[config.mk]
export PLATFORM = asap7
export DESIGN_NAME = punch_column_encoder
export DESIGN_NICKNAME = d
export VERILOG_FILES = /design/src/rtl/punch_column_encoder_pkg.sv /design/src/rtl/punch_column_encoder_row_decode12.sv /design/src/rtl/punch_column_encoder.sv
export SDC_FILE = /design/constraint.sdc
export NUM_CORES = 1
export LEC_CHECK = 0
export ABC_CLOCK_PERIOD_IN_PS = 240
export BUFFER_PORTS_ARGS = -buffer_cell BUFx2_ASAP7_75t_R
export CAP_MARGIN = 20
export CORE_ASPECT_RATIO = 0.5
export CORE_MARGIN = 1.5
export CORE_UTILIZATION = 56
export CORNER = TC
export CTS_CLUSTER_DIAMETER = 25
export DETAILED_ROUTE_END_ITERATION = 16
export PLACE_DENSITY = 0.89
export SLEW_MARGIN = 10
export SYNTH_ARGS = -nofsm -noshare
export SYNTH_HDL_FRONTEND = slang
export SYNTH_SLANG_ARGS = --single-unit
[constraint.sdc]
# times in ps, capacitances in fF
create_clock -name i_clk -period 240 [get_ports i_clk]
set_input_delay 24 -clock i_clk [delete_from_list [all_inputs] [get_ports i_clk]]
set_output_delay 24 -clock i_clk [all_outputs]
set_load 0.5 [all_outputs]
[src/rtl/punch_column_encoder_pkg.sv]
// Shared types and row-code helpers for the punch column encoder.
// Rows use IBM 1-origin numbering; row1 maps to the MSB of the 12-bit image.
package punch_column_encoder_pkg;

  typedef enum logic [1:0] {
    ST_ACCUM = 2'd0,
    ST_FIRE  = 2'd1,
    ST_REST  = 2'd2
  } state_t;

  localparam int          COL_W    = 12;
  localparam logic [3:0]  ROW_NONE = 4'd0;
  localparam logic [3:0]  ROW_MAX  = 4'd12;

  // Bit position of row k within the column image.
  function automatic logic [3:0] row_bit(input logic [3:0] k);
    return 4'(ROW_MAX - k);
  endfunction

endpackage

[src/rtl/punch_column_encoder_row_decode12.sv]
// Combinational row code to one-hot column bit, with a validity flag.
// Codes 0..12 are valid; 0 yields an empty column.
module row_decode12
  import punch_column_encoder_pkg::*;
(
  input  logic [3:0]       code,
  output logic [COL_W-1:0] onehot,
  output logic             valid
);

  always_comb begin
    onehot = '0;
    valid  = (code <= ROW_MAX);
    if ((code != ROW_NONE) && (code <= ROW_MAX)) begin
      onehot[row_bit(code)] = 1'b1;
    end
  end

endmodule

[src/rtl/punch_column_encoder.sv]
// Accumulates row codes into a column image and pulses it onto the punch
// magnets for PULSE cycles, followed by a GAP-cycle recovery interval.
module punch_column_encoder
  import punch_column_encoder_pkg::*;
#(
  parameter int PULSE = 8,
  parameter int GAP   = 4
) (
  input  logic             i_clk,
  input  logic             i_reset_n,
  input  logic [3:0]       i_code,
  input  logic             i_last,
  input  logic             i_valid,
  output logic             o_ready,
  output logic [COL_W-1:0] o_col,
  output logic             o_fire,
  output logic             o_busy,
  output logic             o_err
);

  localparam logic [7:0] PULSE_LD = 8'(PULSE - 1);
  localparam logic [7:0] GAP_LD   = 8'((GAP > 0) ? (GAP - 1) : 0);

  state_t           state, state_nxt;
  logic [7:0]       cnt, cnt_nxt;
  logic [COL_W-1:0] image;
  logic [COL_W-1:0] dec_onehot;
  logic             dec_valid;
  logic             first_beat;
  logic             accept;

  row_decode12 u_decode (
    .code   (i_code),
    .onehot (dec_onehot),
    .valid  (dec_valid)
  );

  assign accept = i_valid && (state == ST_ACCUM);

  always_comb begin
    state_nxt = state;
    cnt_nxt   = cnt;
    case (state)
      ST_ACCUM: begin
        if (accept && i_last) begin
          state_nxt = ST_FIRE;
          cnt_nxt   = PULSE_LD;
        end
      end
      ST_FIRE: begin
        if (cnt == 8'd0) begin
          state_nxt = (GAP == 0) ? ST_ACCUM : ST_REST;
          cnt_nxt   = GAP_LD;
        end else begin
          cnt_nxt = cnt - 8'd1;
        end
      end
      ST_REST: begin
        if (cnt == 8'd0) begin
          state_nxt = ST_ACCUM;
          cnt_nxt   = 8'd0;
        end else begin
          cnt_nxt = cnt - 8'd1;
        end
      end
      default: begin
        state_nxt = ST_ACCUM;
        cnt_nxt   = 8'd0;
      end
    endcase
  end

  always_ff @(posedge i_clk or negedge i_reset_n) begin
    if (!i_reset_n) begin
      state <= ST_ACCUM;
      cnt   <= 8'd0;
    end else begin
      state <= state_nxt;
      cnt   <= cnt_nxt;
    end
  end

  // Image is wiped on the way back into ACCUM so no residue reaches the next column.
  always_ff @(posedge i_clk or negedge i_reset_n) begin
    if (!i_reset_n) begin
      image <= '0;
    end else if ((state != ST_ACCUM) && (state_nxt == ST_ACCUM)) begin
      image <= '0;
    end else if (accept) begin
      image <= image | dec_onehot;
    end
  end

  // The error flag survives FIRE/REST and is replaced by the next column's first beat.
  always_ff @(posedge i_clk or negedge i_reset_n) begin
    if (!i_reset_n) begin
      o_err      <= 1'b0;
      first_beat <= 1'b1;
    end else if (accept) begin
      o_err      <= first_beat ? !dec_valid : (o_err || !dec_valid);
      first_beat <= i_last;
    end
  end

  assign o_ready = (state == ST_ACCUM);
  assign o_fire  = (state == ST_FIRE);
  assign o_busy  = (state != ST_ACCUM);
  assign o_col   = o_fire ? image : '0;

endmodule

Word-level counts from Yosys, hierarchy flattened
Cells that the tools add are included.
W data, S select, Z words.
{"block": "totals", "wordCells": 42, "output_inout_bits": 16, "reg_bits": 24, "inputBits": 8}
{"block": "op_classes", "n_eq_ne": 3, "n_bitwise": 1, "order_cmp": 3, "addsub": 2, "n_reduce_logical": 13, "n_mux": 15}
{"op": "$mux W12", "count": 4}
{"op": "$mux W8", "count": 3}
{"op": "$pmux W8 S3", "count": 1}
{"op": "$or A12 B12 Y12", "count": 1}
{"op": "$logic_not A8 Y1", "count": 1}
{"op": "$sub A8 B1 Y8 const B", "count": 1}
{"op": "$mux W2", "count": 3}
{"op": "$pmux W2 S3", "count": 1}
{"op": "$logic_and A1 B1 Y1", "count": 5}
{"op": "$lt A4 B5 Y1 const B", "count": 1}
{"op": "$demux W1 S4", "count": 1}
{"op": "$ge A4 B1 Y1 const B", "count": 1}
{"op": "$le A4 B4 Y1 const B", "count": 1}
{"op": "$logic_not A2 Y1", "count": 2}
{"op": "$reduce_bool A2 Y1", "count": 2}
{"op": "$reduce_bool A4 Y1", "count": 1}
{"op": "$sub A4 B4 Y4 const A", "count": 1}
{"op": "$eq A2 B1 Y1 const B", "count": 1}
{"op": "$eq A2 B2 Y1 const B", "count": 1}
{"op": "$mux W1", "count": 2}
{"op": "$ne A2 B1 Y1 const B", "count": 1}
{"op": "$logic_not A1 Y1", "count": 1}
{"op": "$logic_or A1 B1 Y1", "count": 1}

Depth between registers and ports, before layout
Gate-level depths: netlist of run 1.
{"block": "logic_depth", "ltp_word": 9, "depth_mapped": 7, "ltp_nobuf": 5}

Hierarchy
Synthesis of run 1 repeated with hierarchy kept, for this count alone.
{"block": "unflattened", "cells_unflattened": 162, "area_unflattened_um2": 22.118}
{"module": "punch_column_encoder", "area_each_um2": 19.727, "cells_each": 139, "seq_area_each_um2": 9.098, "n_inst": 1}
{"module": "row_decode12", "area_each_um2": 2.391, "cells_each": 23, "seq_area_each_um2": 0.000, "n_inst": 1}

Worst setup path before layout of run 1
OpenSTA, ideal clock, no wires.
{"block": "synth_timing", "path_kind": "register -> register", "start": "reg cnt[3]", "end": "reg image[0]", "stages_incl_launch_ff": 6, "synth_period_minus_slack_ps": 224.0, "required_ps": 216.0, "setup_slack_ps": 16.0, "n_path_buf": 1, "t_arrival_ps": 199.9, "setup_time_ps": 24.0, "cell_sequence": "DFFASRHQNx1 AND5x2 NAND2x2 AOI21x1 BUFx6f AOI21x1"}
{"block": "synth_via", "elab_chain_cells": 6, "elab_cells_between_ends": 8, "classes_between": "mux (4); reduce/logical (4)"}
{"element": "from (decl)", "line": "punch_column_encoder.sv:25", "text": "logic [7:0] cnt, cnt_nxt;"}
{"element": "from (signal assigned)", "line": "punch_column_encoder.sv:79", "text": "cnt <= cnt_nxt;"}
{"element": "$logic_not A8 Y1 (*)", "line": "punch_column_encoder.sv:51, punch_column_encoder.sv:59"}
{"element": "$mux W2, on equally long branches", "line": "punch_column_encoder.sv:59, punch_column_encoder.sv:51"}
{"element": "$pmux W2 S3 (*)", "line": "punch_column_encoder.sv:43", "text": "case (state)"}
{"element": "$logic_not A2 Y1 (*)", "line": "punch_column_encoder.sv:87", "text": "end else if ((state != ST_ACCUM) && (state_nxt == ST_ACCUM)) begin"}
{"element": "$logic_and A1 B1 Y1 (*)", "line": "punch_column_encoder.sv:87"}
{"element": "$mux W12 or $reduce_bool A2 Y1 (tied branches)"}
{"element": "to (signal assigned)", "line": "punch_column_encoder.sv:90", "text": "image <= image | dec_onehot;"}
{"element": "to (decl)", "line": "punch_column_encoder.sv:26", "text": "logic [COL_W-1:0] image;"}
Every way passes the cells marked *; elsewhere a longest branch is shown, timed or not.
A chain may end at the register's enable or synchronous reset.

Worst setup path after layout of run 1
{"block": "layout_timing", "start": "reg state[0]", "end": "out o_col[0]"}
{"block": "layout_via", "elab_chain_cells": 2}
{"element": "from (decl)", "line": "punch_column_encoder.sv:24", "text": "state_t state, state_nxt;"}
{"element": "from (signal assigned)", "line": "punch_column_encoder.sv:78", "text": "state <= state_nxt;"}
{"element": "$eq A2 B1 Y1", "line": "punch_column_encoder.sv:106", "text": "assign o_fire = (state == ST_FIRE);"}
{"element": "$mux W12", "line": "punch_column_encoder.sv:108", "text": "assign o_col = o_fire ? image : '0;"}
{"element": "to (decl)", "line": "punch_column_encoder.sv:15", "text": "output logic [COL_W-1:0] o_col,"}
Every way passes these cells.

==> impl_metrics.tcl, run 1 <==
set metrics [dict create \
    syn2layout_area_growth_pct 32.05 \
    rsz0062_at_grt "yes" \
    final_cell_mix "DFFASRHQNx1, TIEHIx1, BUFx2" \
    crit_path_end_kind "output port" \
    cts_tree "done" \
    clk_pin_slew_ps 42 \
    ir_drop_mv 8.050 \
    clock-sinks 24 \
    core_area_um2 33.68 \
    critPathArrivalTime_ps 218 \
    cp.required_ps 216 \
    via_per_inst 6.719 \
    cts_buffer_depth 2 \
    yosysWarnings 1 \
    gp_congestion 0.5313 \
    cp_max_fo 7 \
    wl_m3_um 231 \
    reg2reg_from "cnt[4]" \
    powerDensity_nw_per_um2 29940 \
    post-route-period-util 1.010 \
    drt_first_pass_iters 2 \
    multi_input_area_um2 9.462 \
    violations "negative setup slack" \
    crit_chain "BUFx6f -> INVx4 -> NAND2x2 -> BUFx6f -> NOR2x1 -> BUFx2" \
    reg2reg_depth 5 \
    wl_per_cell_um 1.896 \
    timing.fmax_ghz 4.126 \
    setup.worst_path.start_class "flop" \
    cts_root_buf "BUFx2" \
    dp_hpwl_um 265 \
    drt_iter0_drc 18 \
    crit_family "buffers and inverters" \
    htreeDepth 1 \
    place.port_buffers 23 \
    maxCapViolCount 0 \
    cp_common_cell "BUFx6f" \
    pre_cts_ws_ps 10.11 \
    hold_end "image[10]" \
    slew_headroom 0.6800 \
    routed-wl-m4_um 51 \
    r2r_end "image[8]" \
    m2_length_um 137 \
    overflow 0 \
    slew_violations 0 \
    critPathBufInv 4 \
    nets 210 \
    syn_inst 130 \
    hold_depth 3 \
    die_h_um 7.184 \
    clk_latency_ps 49 \
    drive_above_1_share 0.3881 \
    ff2ff_setup_slack_ps -0.2 \
    initial_core_util 0.5822 \
    grt_pass1_vias 1407 \
    status "finished with violations" \
    num_io_pins 24 \
    fill_cells 125 \
    grt_pass1_wl_um 662 \
    place_area_um2 23.15 \
    finalHoldViolCount 0 \
    synth.distinct_cells 30 \
    seq_area_um2 9.098 \
    stdcell_area_um2 25.89 \
    antenna_left 0 \
    grt_max_degree 24 \
    slowest_stage "DFFASRHQNx1" \
    min_from "i_code[3]" \
    dr_total_vias 1552 \
    skew_ps 4.146 \
    tightest_slew_ps 102.4 \
    fin_crit_ps 242.4 \
    ys_ff_latch 24 \
    antenna_cells 0 \
    hp-class "in2reg" \
    total_power_mw 0.7752 \
    critical-path-max-stage-delay_ps 66 \
    row_count 15 \
    fp.dieArea_um2 81.67 \
    route.final.wire_length_um 438 \
    worst_slack_ps -2.374 \
    die_w_um 11.37 \
    track_usage 0.06375 \
    drc 0 \
    leakagePower_nw 18.91 \
    criticalPathCategory "reg2out" \
    avgSynthCellArea_um2 0.1508 \
    final_util 0.7688 \
    syn_area_um2 19.61 \
    cts_buffers 3 \
    ys_seq_area_frac 0.4639 \
    setup_viol 8 \
]
## state kept, by name, summed over array words and instances (netlist names)
| register | cells |
|---|---|
| state | 2 |
| first_beat | 1 |
| image | 12 |
| o_err | 1 |
| cnt | 8 |
## metrics by stage
step	hold WS, ps	setup TNS (ps)	std cells
after floorplan	-2.668	0	153
after global placement	43.19	0	208
after detailed placement	43.86	0	208
after CTS	0.3675	-0.02665	224
after global routing	0.7972	-131.7	231
final	1.838	-6.670	231
## cell usage after synthesis
cell | instances | area (um^2)
OR5x1 | 1 | 0.1166
XNOR2x1 | 1 | 0.1750
AOI21x1 | 13 | 1.516
AND2x4 | 1 | 0.1458
AO21x1 | 11 | 0.9623
NAND2x1 | 5 | 0.4374
AND3x1 | 4 | 0.3499
BUFx6f | 4 | 0.5832
INVx1 | 11 | 0.4811
BUFx2 | 1 | 0.07290
OR4x1 | 4 | 0.4082
AND2x2 | 1 | 0.08748
INVx5 | 1 | 0.1021
OA211x2 | 2 | 0.2333
OR3x1 | 7 | 0.6124
BUFx4f | 1 | 0.1166
AO21x2 | 1 | 0.1021
OAI22x1 | 3 | 0.4374
AND5x2 | 1 | 0.2916
OAI21x1 | 1 | 0.1166
NOR2x1 | 18 | 1.575
AO32x1 | 1 | 0.1166
TIEHIx1 | 1 | 0.04374
NAND3x1 | 1 | 0.1604
DFFASRHQNx1 | 24 | 9.098
AND4x1 | 1 | 0.1021
OA21x2 | 7 | 0.7144
NAND2x2 | 1 | 0.1458
AND3x2 | 1 | 0.1021
AND3x4 | 1 | 0.2041
## worst max-delay path by stage
stage	startpoint	to	slack, ps	cells after the start
4_1_cts	state[0]	o_busy	-0.03	5
2_1_floorplan	cnt[3]	image[0]	16	5
6_report	state[0]	o_col[0]	-2	6
5_1_grt	state[0]	o_col[0]	-10	6
3_3_place_gp	cnt[4]	image[4]	15	5
3_5_place_dp	cnt[4]	image[7]	10	5
## power breakdown
part | leakage [nW] | internal [mW] | switching, mW
logic | 14.4 | 0.251 | 0.225
clock network | 0.443 | 0.0269 | 0.0354
registers | 4.05 | 0.190 | 0.0468
total | 18.9 | 0.468 | 0.308
## cells by family after synthesis
| family | count (synthesis) | synth area share |
|---|---|---|
| AND/OR/NAND/NOR | 47 | 0.2416 |
| buffers and inverters | 18 | 0.06914 |
| flip-flops | 24 | 0.4639 |
| XOR/XNOR | 1 | 0.008922 |
| other | 1 | 0.002230 |
| AO/OA/AOI/OAI | 39 | 0.2141 |
## worst register-to-register path, stage delays in order (launching register included)
cell	delay (ps)
DFFASRHQNx1	75
AND5x2	52
NAND2x2	26
AOI21x1	12
BUFx3	36
AOI21x1	21
## final cells by class
type	instances	area share
Sequential cell	24	0.3514
Timing Repair Buffer	49	0.1689
Inverter	12	0.02477
Tie cell	24	0.04054
Multi-Input combinational cell	88	0.3654
Tap cell	30	0.03378
Clock buffer	4	0.01520
## routing by layer
| layer | global-route usage | share of wire |
|---|---|---|
| M7 | 0 | 0 |
| M6 | 0 | 0 |
| M5 | 0.02290 | 0.041 |
| M4 | 0.01503 | 0.12 |
| M3 | 0.1409 | 0.53 |
| M2 | 0.1290 | 0.31 |
## what timing repair did
action | 4_1_cts | 5_1_grt
gates cloned | 1 | 1
setup endpoints to repair | 13 | 24
hold endpoints to repair | 28 | 1
hold buffers | 7 | 1
pin swaps | 2 | 2
setup buffers | 4 | 5
resized for setup | 12 | 16
Note: power is estimated with default switching activity, not from simulation.
==> run 2, diff against run 1 <==
--- a/config.mk
+++ b/config.mk
@@ -15,6 +15,7 @@
 export CTS_CLUSTER_DIAMETER = 25
 export DETAILED_ROUTE_END_ITERATION = 16
 export PLACE_DENSITY = 0.89
+export REMOVE_ABC_BUFFERS = 1
 export SLEW_MARGIN = 10
 export SYNTH_ARGS = -nofsm -noshare
 export SYNTH_HDL_FRONTEND = slang
==> run 2 against run 1 <==
Register-to-register slack improved by 6 ps. Core utilization is 0.69 points lower. Clock-buffer cell count shrank 1. Clock skew is 1.1 ps higher. Clock power fell by 16%. Highest routed layer unchanged. Worst setup slack improved by 2.4 ps. Combinational power is 3% lower. Largest cell class unchanged. The flow now finishes without violations.
==> impl_metrics.tcl, run 2 (synthesis gave the netlist of run 1 again) <==
set metrics [dict create \
    dp_cells 208 \
    antenna_left 0 \
    final_cell_mix "BUFx2, DFFASRHQNx1, TIEHIx1" \
    slew_violations 0 \
    drt_first_pass_iters 3 \
    cts_buffer_depth 2 \
    antenna_cells 0 \
    place.port_buffers 23 \
    setup.worst_path.start_class "flop" \
    instances_no_fill 231 \
    criticalPathCategory "reg2out" \
    grt_pass1_vias 1350 \
    tns_ps 0 \
    drc 0 \
    skew_ps 5.278 \
    dp_hpwl_um 259.8 \
    cp_max_fo 8 \
    post-route-period-util 0.9998 \
    via_per_inst 6.338 \
    reg2reg_from "state[0]" \
    reg_top3 "image x12, cnt x8, state x2" \
    initial_core_util 0.5822 \
    layout_commonest_cell "BUFx2" \
    htreeDepth 1 \
    r2r_end "cnt[2]" \
    drt_iter0_drc 26 \
    rsz0062_at_grt "yes" \
    clock-sinks 24 \
    maxCapViolCount 0 \
    cts_tree "done" \
    cp.required_ps 216 \
    largest_reg_flops 12 \
    nets 210 \
    hold_end "first_beat" \
    drive_above_1_share 0.3731 \
    num_io_pins 24 \
    min_from "i_last" \
    startpoint "state[0]" \
    die_w_um 11.37 \
    hold_depth 3 \
    reg2reg_depth 6 \
    slew_headroom 0.6920 \
    cts_root_buf "BUFx2" \
    grt_pass1_wl_um 608 \
    ff2ff_setup_slack_ps 5 \
    dr_total_vias 1464 \
    wl_per_cell_um 1.606 \
    track_usage 0.05825 \
    hp-class "in2reg" \
    route.final.wire_length_um 371 \
    leakagePower_nw 18.33 \
    critPathArrivalTime_ps 216 \
    cts_buffers 3 \
    clk_pin_slew_ps 44 \
    grt_max_degree 24 \
    regMostFlops "image" \
    status "finished clean" \
    overflow 0 \
    gp_congestion 0.5465 \
    fp.dieArea_um2 81.67 \
    finalHoldViolCount 0 \
    tightest_slew_ps 98.55 \
    crit_path_end_kind "output port" \
    row_count 15 \
    clk_latency_ps 51 \
    powerDensity_nw_per_um2 29160 \
    die_h_um 7.184 \
    timing.fmax_ghz 4.167 \
    ir_drop_mv 7.354 \
    fin_crit_ps 240.0 \
    core_area_um2 33.68 \
    setup_viol 0 \
    fill_cells 130 \
    total_power_mw 0.7483 \
    syn2layout_area_growth_pct 30.86 \
]
## run 2: cell type report
cell class | count | area (um^2) | share of cell area
inverters | 12 | 0.6269 | 0.02443
repair buffers | 49 | 4.330 | 0.1688
clock inverters | 1 | 0.07290 | 0.002841
flip-flops and latches | 24 | 9.098 | 0.3545
multi-input cells | 88 | 9.390 | 0.3659
well taps | 30 | 0.8748 | 0.03409
clock buffers | 3 | 0.2187 | 0.008523
tie cells | 24 | 1.050 | 0.04091
## run 2: power breakdown
| group | switching (mW) | leakage (nW) | internal [mW] | total (mW) |
|---|---|---|---|---|
| sequential | 0.0443 | 4.05 | 0.190 | 0.234 |
| clock | 0.0374 | 0.281 | 0.0148 | 0.0522 |
| combinational | 0.216 | 14.0 | 0.246 | 0.462 |
## run 2: worst max-delay path, stage by stage (launching register included)
cell,delay [ps]
DFFASRHQNx1,68
BUFx6f,24
BUFx6f,21
AND2x4,25
INVx5,8
BUFx2,17
## run 2: timing repair
item                                   in CTS  in global routing
endpoints found under the hold margin      31                  1
resized for setup                          22                  6
gates cloned                                1                  1
pin swaps                                   3                  3
hold buffers                                9                  1
setup endpoints to repair                  13                 22
setup buffers                               3                  4
## run 2: layer usage
layer  vias to the layer above  global-route usage  wire length (um)
M1                         564                   -                 -
M2                         774              0.1185               121
M3                         108              0.1223               187
M4                          18             0.01754                43
M5                           0             0.02503                19
M6                           0                   0                 0
M7                           -                   0                 0
## run 2: worst max-delay path by stage
stage	endpoint	depth (start not counted)
after floorplan	image[2]	4
after global placement	cnt[2]	4
after detailed placement	cnt[2]	4
after CTS	o_col[1]	6
after global routing	o_busy	5
final	o_busy	5
## run 2: through the flow
step	hold WS [ps]	worst slack (ps)	util	area, um^2
2_1_floorplan	-2.668	-2.710	-	19.84
3_3_place_gp	43.08	20.45	0.6892	23.21
3_5_place_dp	43.59	16.01	0.6892	23.21
4_1_cts	0.01818	0.07606	0.7416	24.98
5_1_grt	4.864	-6.259	0.7619	25.66
6_report	6.146	0.04717	0.7619	25.66
==> run 3, diff against run 2 <==
--- a/config.mk
+++ b/config.mk
@@ -5,16 +5,18 @@
 export SDC_FILE = /design/constraint.sdc
 export NUM_CORES = 1
 export LEC_CHECK = 0
+export ABC_AREA = 1
 export ABC_CLOCK_PERIOD_IN_PS = 240
 export BUFFER_PORTS_ARGS = -buffer_cell BUFx2_ASAP7_75t_R
 export CAP_MARGIN = 20
 export CORE_ASPECT_RATIO = 0.5
 export CORE_MARGIN = 1.5
-export CORE_UTILIZATION = 56
+export CORE_UTILIZATION = 57
 export CORNER = TC
+export CTS_BUF_LIST = BUFx16f_ASAP7_75t_R
 export CTS_CLUSTER_DIAMETER = 25
 export DETAILED_ROUTE_END_ITERATION = 16
-export PLACE_DENSITY = 0.89
+export PLACE_DENSITY = 0.9
 export REMOVE_ABC_BUFFERS = 1
 export SLEW_MARGIN = 10
 export SYNTH_ARGS = -nofsm -noshare
==> run 3 against run 2 <==
Clock power rose to 2.6 times the previous value. Wire length rose by 15%. Area after synthesis rose by 5.4%. Clock-buffer cell count did not move. Combinational power fell by 7.4%. Flip-flop and latch count did not move. Clock skew fell by 2.4 ps. Global-route usage rose by 0.34 points. Critical path depth rose by 1. Largest power group unchanged.
==> impl_metrics.tcl, run 3 <==
set metrics [dict create \
    crit_path_end_kind "flop" \
    gp_congestion 0.5228 \
    synth-compound-area-share 0.1778 \
    r2r_end "image[1]" \
    final_cell_mix "NOR2x1, DFFASRHQNx1, TIEHIx1" \
    overflow 0 \
    synth_comb_area_leader "simple AND/OR/NAND/NOR gates" \
    synthTopCellsByCount "NOR2x1, DFFASRHQNx1, AOI21x1, NAND2x1, INVx1" \
    tightest_slew_ps 107.1 \
    nets 218 \
    dr_total_vias 1540 \
    wl_per_cell_um 1.782 \
    cp_max_fo 5 \
    synthSimpleGateAreaFrac 0.2964 \
    worst-path-stages 6 \
    rsz0062_at_grt "no" \
    timing.fmax_ghz 4.257 \
    dp_hpwl_um 289.3 \
    fp.dieArea_um2 83.56 \
    criticalPathCategory "reg2reg" \
    syn_inst 142 \
    skew_ps 2.904 \
    synth_area_leader_cell "DFFASRHQNx1" \
    clk_pin_slew_ps 13 \
    ys_ff_latch 24 \
    yosysWarnings 1 \
    antenna_left 0 \
    slowest_stage "DFFASRHQNx1" \
    antenna_cells 0 \
    synth_top_area_frac 0.4404 \
    routed-wl-m4_um 35 \
    die_w_um 11.51 \
    tns_ps 0 \
    setup.worst_path.start_class "flop" \
    fin_crit_ps 234.9 \
    layout_commonest_cell "NOR2x1" \
    slew_headroom 0.6655 \
    reg_top3 "image x12, cnt x8, state x2" \
    cts_root_buf "BUFx16f" \
    track_usage 0.06162 \
    grt_pass1_wl_um 655 \
    synthAdderAreaFrac 0 \
    critPathArrivalTime_ps 253 \
    m2_length_um 141 \
    leakagePower_nw 18.81 \
    ys_top_cells_by_area "DFFASRHQNx1, NOR2x1, AOI21x1, NAND2x1, AO21x1" \
    total_power_mw 0.8072 \
    setup_viol 0 \
    hp-class "in2async" \
    drt_first_pass_iters 2 \
    via_per_inst 6.444 \
    powerDensity_nw_per_um2 30170 \
    status "finished clean" \
    core_area_um2 34.34 \
    reg2reg_from "state[1]" \
    synth.distinct_cells 24 \
    ff2ff_setup_slack_ps 5 \
    finalHoldViolCount 0 \
    ys_seq_area_frac 0.4404 \
    post-route-period-util 0.9787 \
    cp_common_cell "BUFx3" \
    grt_pass1_vias 1460 \
    crit_family "simple AND/OR/NAND/NOR gates" \
    critPathBufInv 2 \
    route.final.wire_length_um 426 \
    syn2layout_area_growth_pct 29.50 \
    final_util 0.7792 \
    cp.required_ps 258 \
    post-synth-top-count-cell "NOR2x1" \
    cts_buffer_depth 2 \
    num_io_pins 24 \
    fill_cells 143 \
    cts_buffers 3 \
    maxCapViolCount 0 \
    critical-path-max-stage-delay_ps 62 \
    avgSynthCellArea_um2 0.1455 \
    drive_above_1_share 0.3158 \
    drt_iter0_drc 19 \
    syn_area_um2 20.66 \
    crit_chain "BUFx3 -> BUFx3 -> AND3x1 -> AND3x2 -> NAND2x1 -> AOI21x1" \
    die_h_um 7.257 \
    clk_latency_ps 38 \
    initial_core_util 0.6017 \
    ir_drop_mv 8.357 \
    slew_violations 0 \
    regMostFlops "image" \
    wl_m3_um 232 \
    synth-xor-area-share 0.03105 \
    htreeDepth 1 \
    cts_tree "done" \
    drc 0 \
    largest_reg_flops 12 \
    synthFlopType "DFFASRHQNx1" \
    place.port_buffers 23 \
    grt_max_degree 25 \
    clock-sinks 24 \
    row_count 15 \
    ys_async_sr_fraction 1.000 \
    reg2reg_depth 6 \
]
## run 3: cell count changes in the layout (fill, tap and decap cells not counted), sizes merged, moves of 5 or more
cell   change
OA21       -5
AO21       -5
NAND2     +14
NOR2      +11
BUF        -6
## run 3: worst max path at each step
stage | start | to | slack [ps]
after floorplan | cnt[0] | image[0] | -22
after detailed placement | cnt[3] | image[1] | 0.9
after CTS | state[0] | o_col[5] | 0.5
after global routing | state[0] | o_col[8] | 0.2
final | state[1] | image[1] | 5
after global placement | cnt[6] | image[7] | 9
## run 3: per-stage QoR
stage,worst slack (ps),instance area (um^2),cells,hold slack (ps)
after global placement,9.495,24.83,227,43.35
after global routing,0.1923,26.75,239,2.532
final,5.119,26.75,239,0.8619
after floorplan,-22.32,21.17,162,-2.668
after detailed placement,0.8552,24.83,227,43.53
after CTS,0.5347,26.20,234,3.603
## run 3: layout make-up
class                      instances  area, um^2  share of cell area
inverter                          13      0.5978             0.02234
clock buffer                       3      0.9623             0.03597
clock inverter                     1     0.07290            0.002725
sequential                        24       9.098              0.3401
multi-input combinational        101       10.53              0.3935
timing repair buffer              43       3.572              0.1335
tie                               24       1.050             0.03924
tap                               30      0.8748             0.03270
## run 3: power by group
| part | internal, mW | leakage [nW] | total (mW) | switching, mW |
|---|---|---|---|---|
| Clock | 0.0884 | 1.61 | 0.134 | 0.0453 |
| Combinational | 0.209 | 13.1 | 0.428 | 0.219 |
| Sequential | 0.194 | 4.09 | 0.245 | 0.0509 |
| Total | 0.492 | 18.8 | 0.807 | 0.316 |
## run 3: logic make-up (layout without fill, tap and decap cells)
| logic type | Yosys count | count (layout) |
|---|---|---|
| AND/OR/NAND/NOR | 64 | 64 |
| AO/OA/AOI/OAI | 33 | 33 |
| flip-flops | 24 | 24 |
| buffers and inverters | 16 | 60 |
| XOR/XNOR | 4 | 4 |
| other | 1 | 24 |
## run 3: per-layer routing
metal / up-vias / GRT usage / part of all wire
M5: 0 / 0.02000 / 0.040
M7: - / 0 / 0
M1: 565 / - / -
M2: 849 / 0.1161 / 0.33
M3: 107 / 0.1473 / 0.54
M6: 0 / 0 / 0
M4: 19 / 0.01410 / 0.082
## run 3: what timing repair did
item / CTS / global route
setup buffers: 2 / 5
gates resized for setup: 3 / 4
pin swaps: 0 / 1
cloned: 1 / 0
hold buffers: 0 / 0
endpoints found under the setup margin: 12 / 22
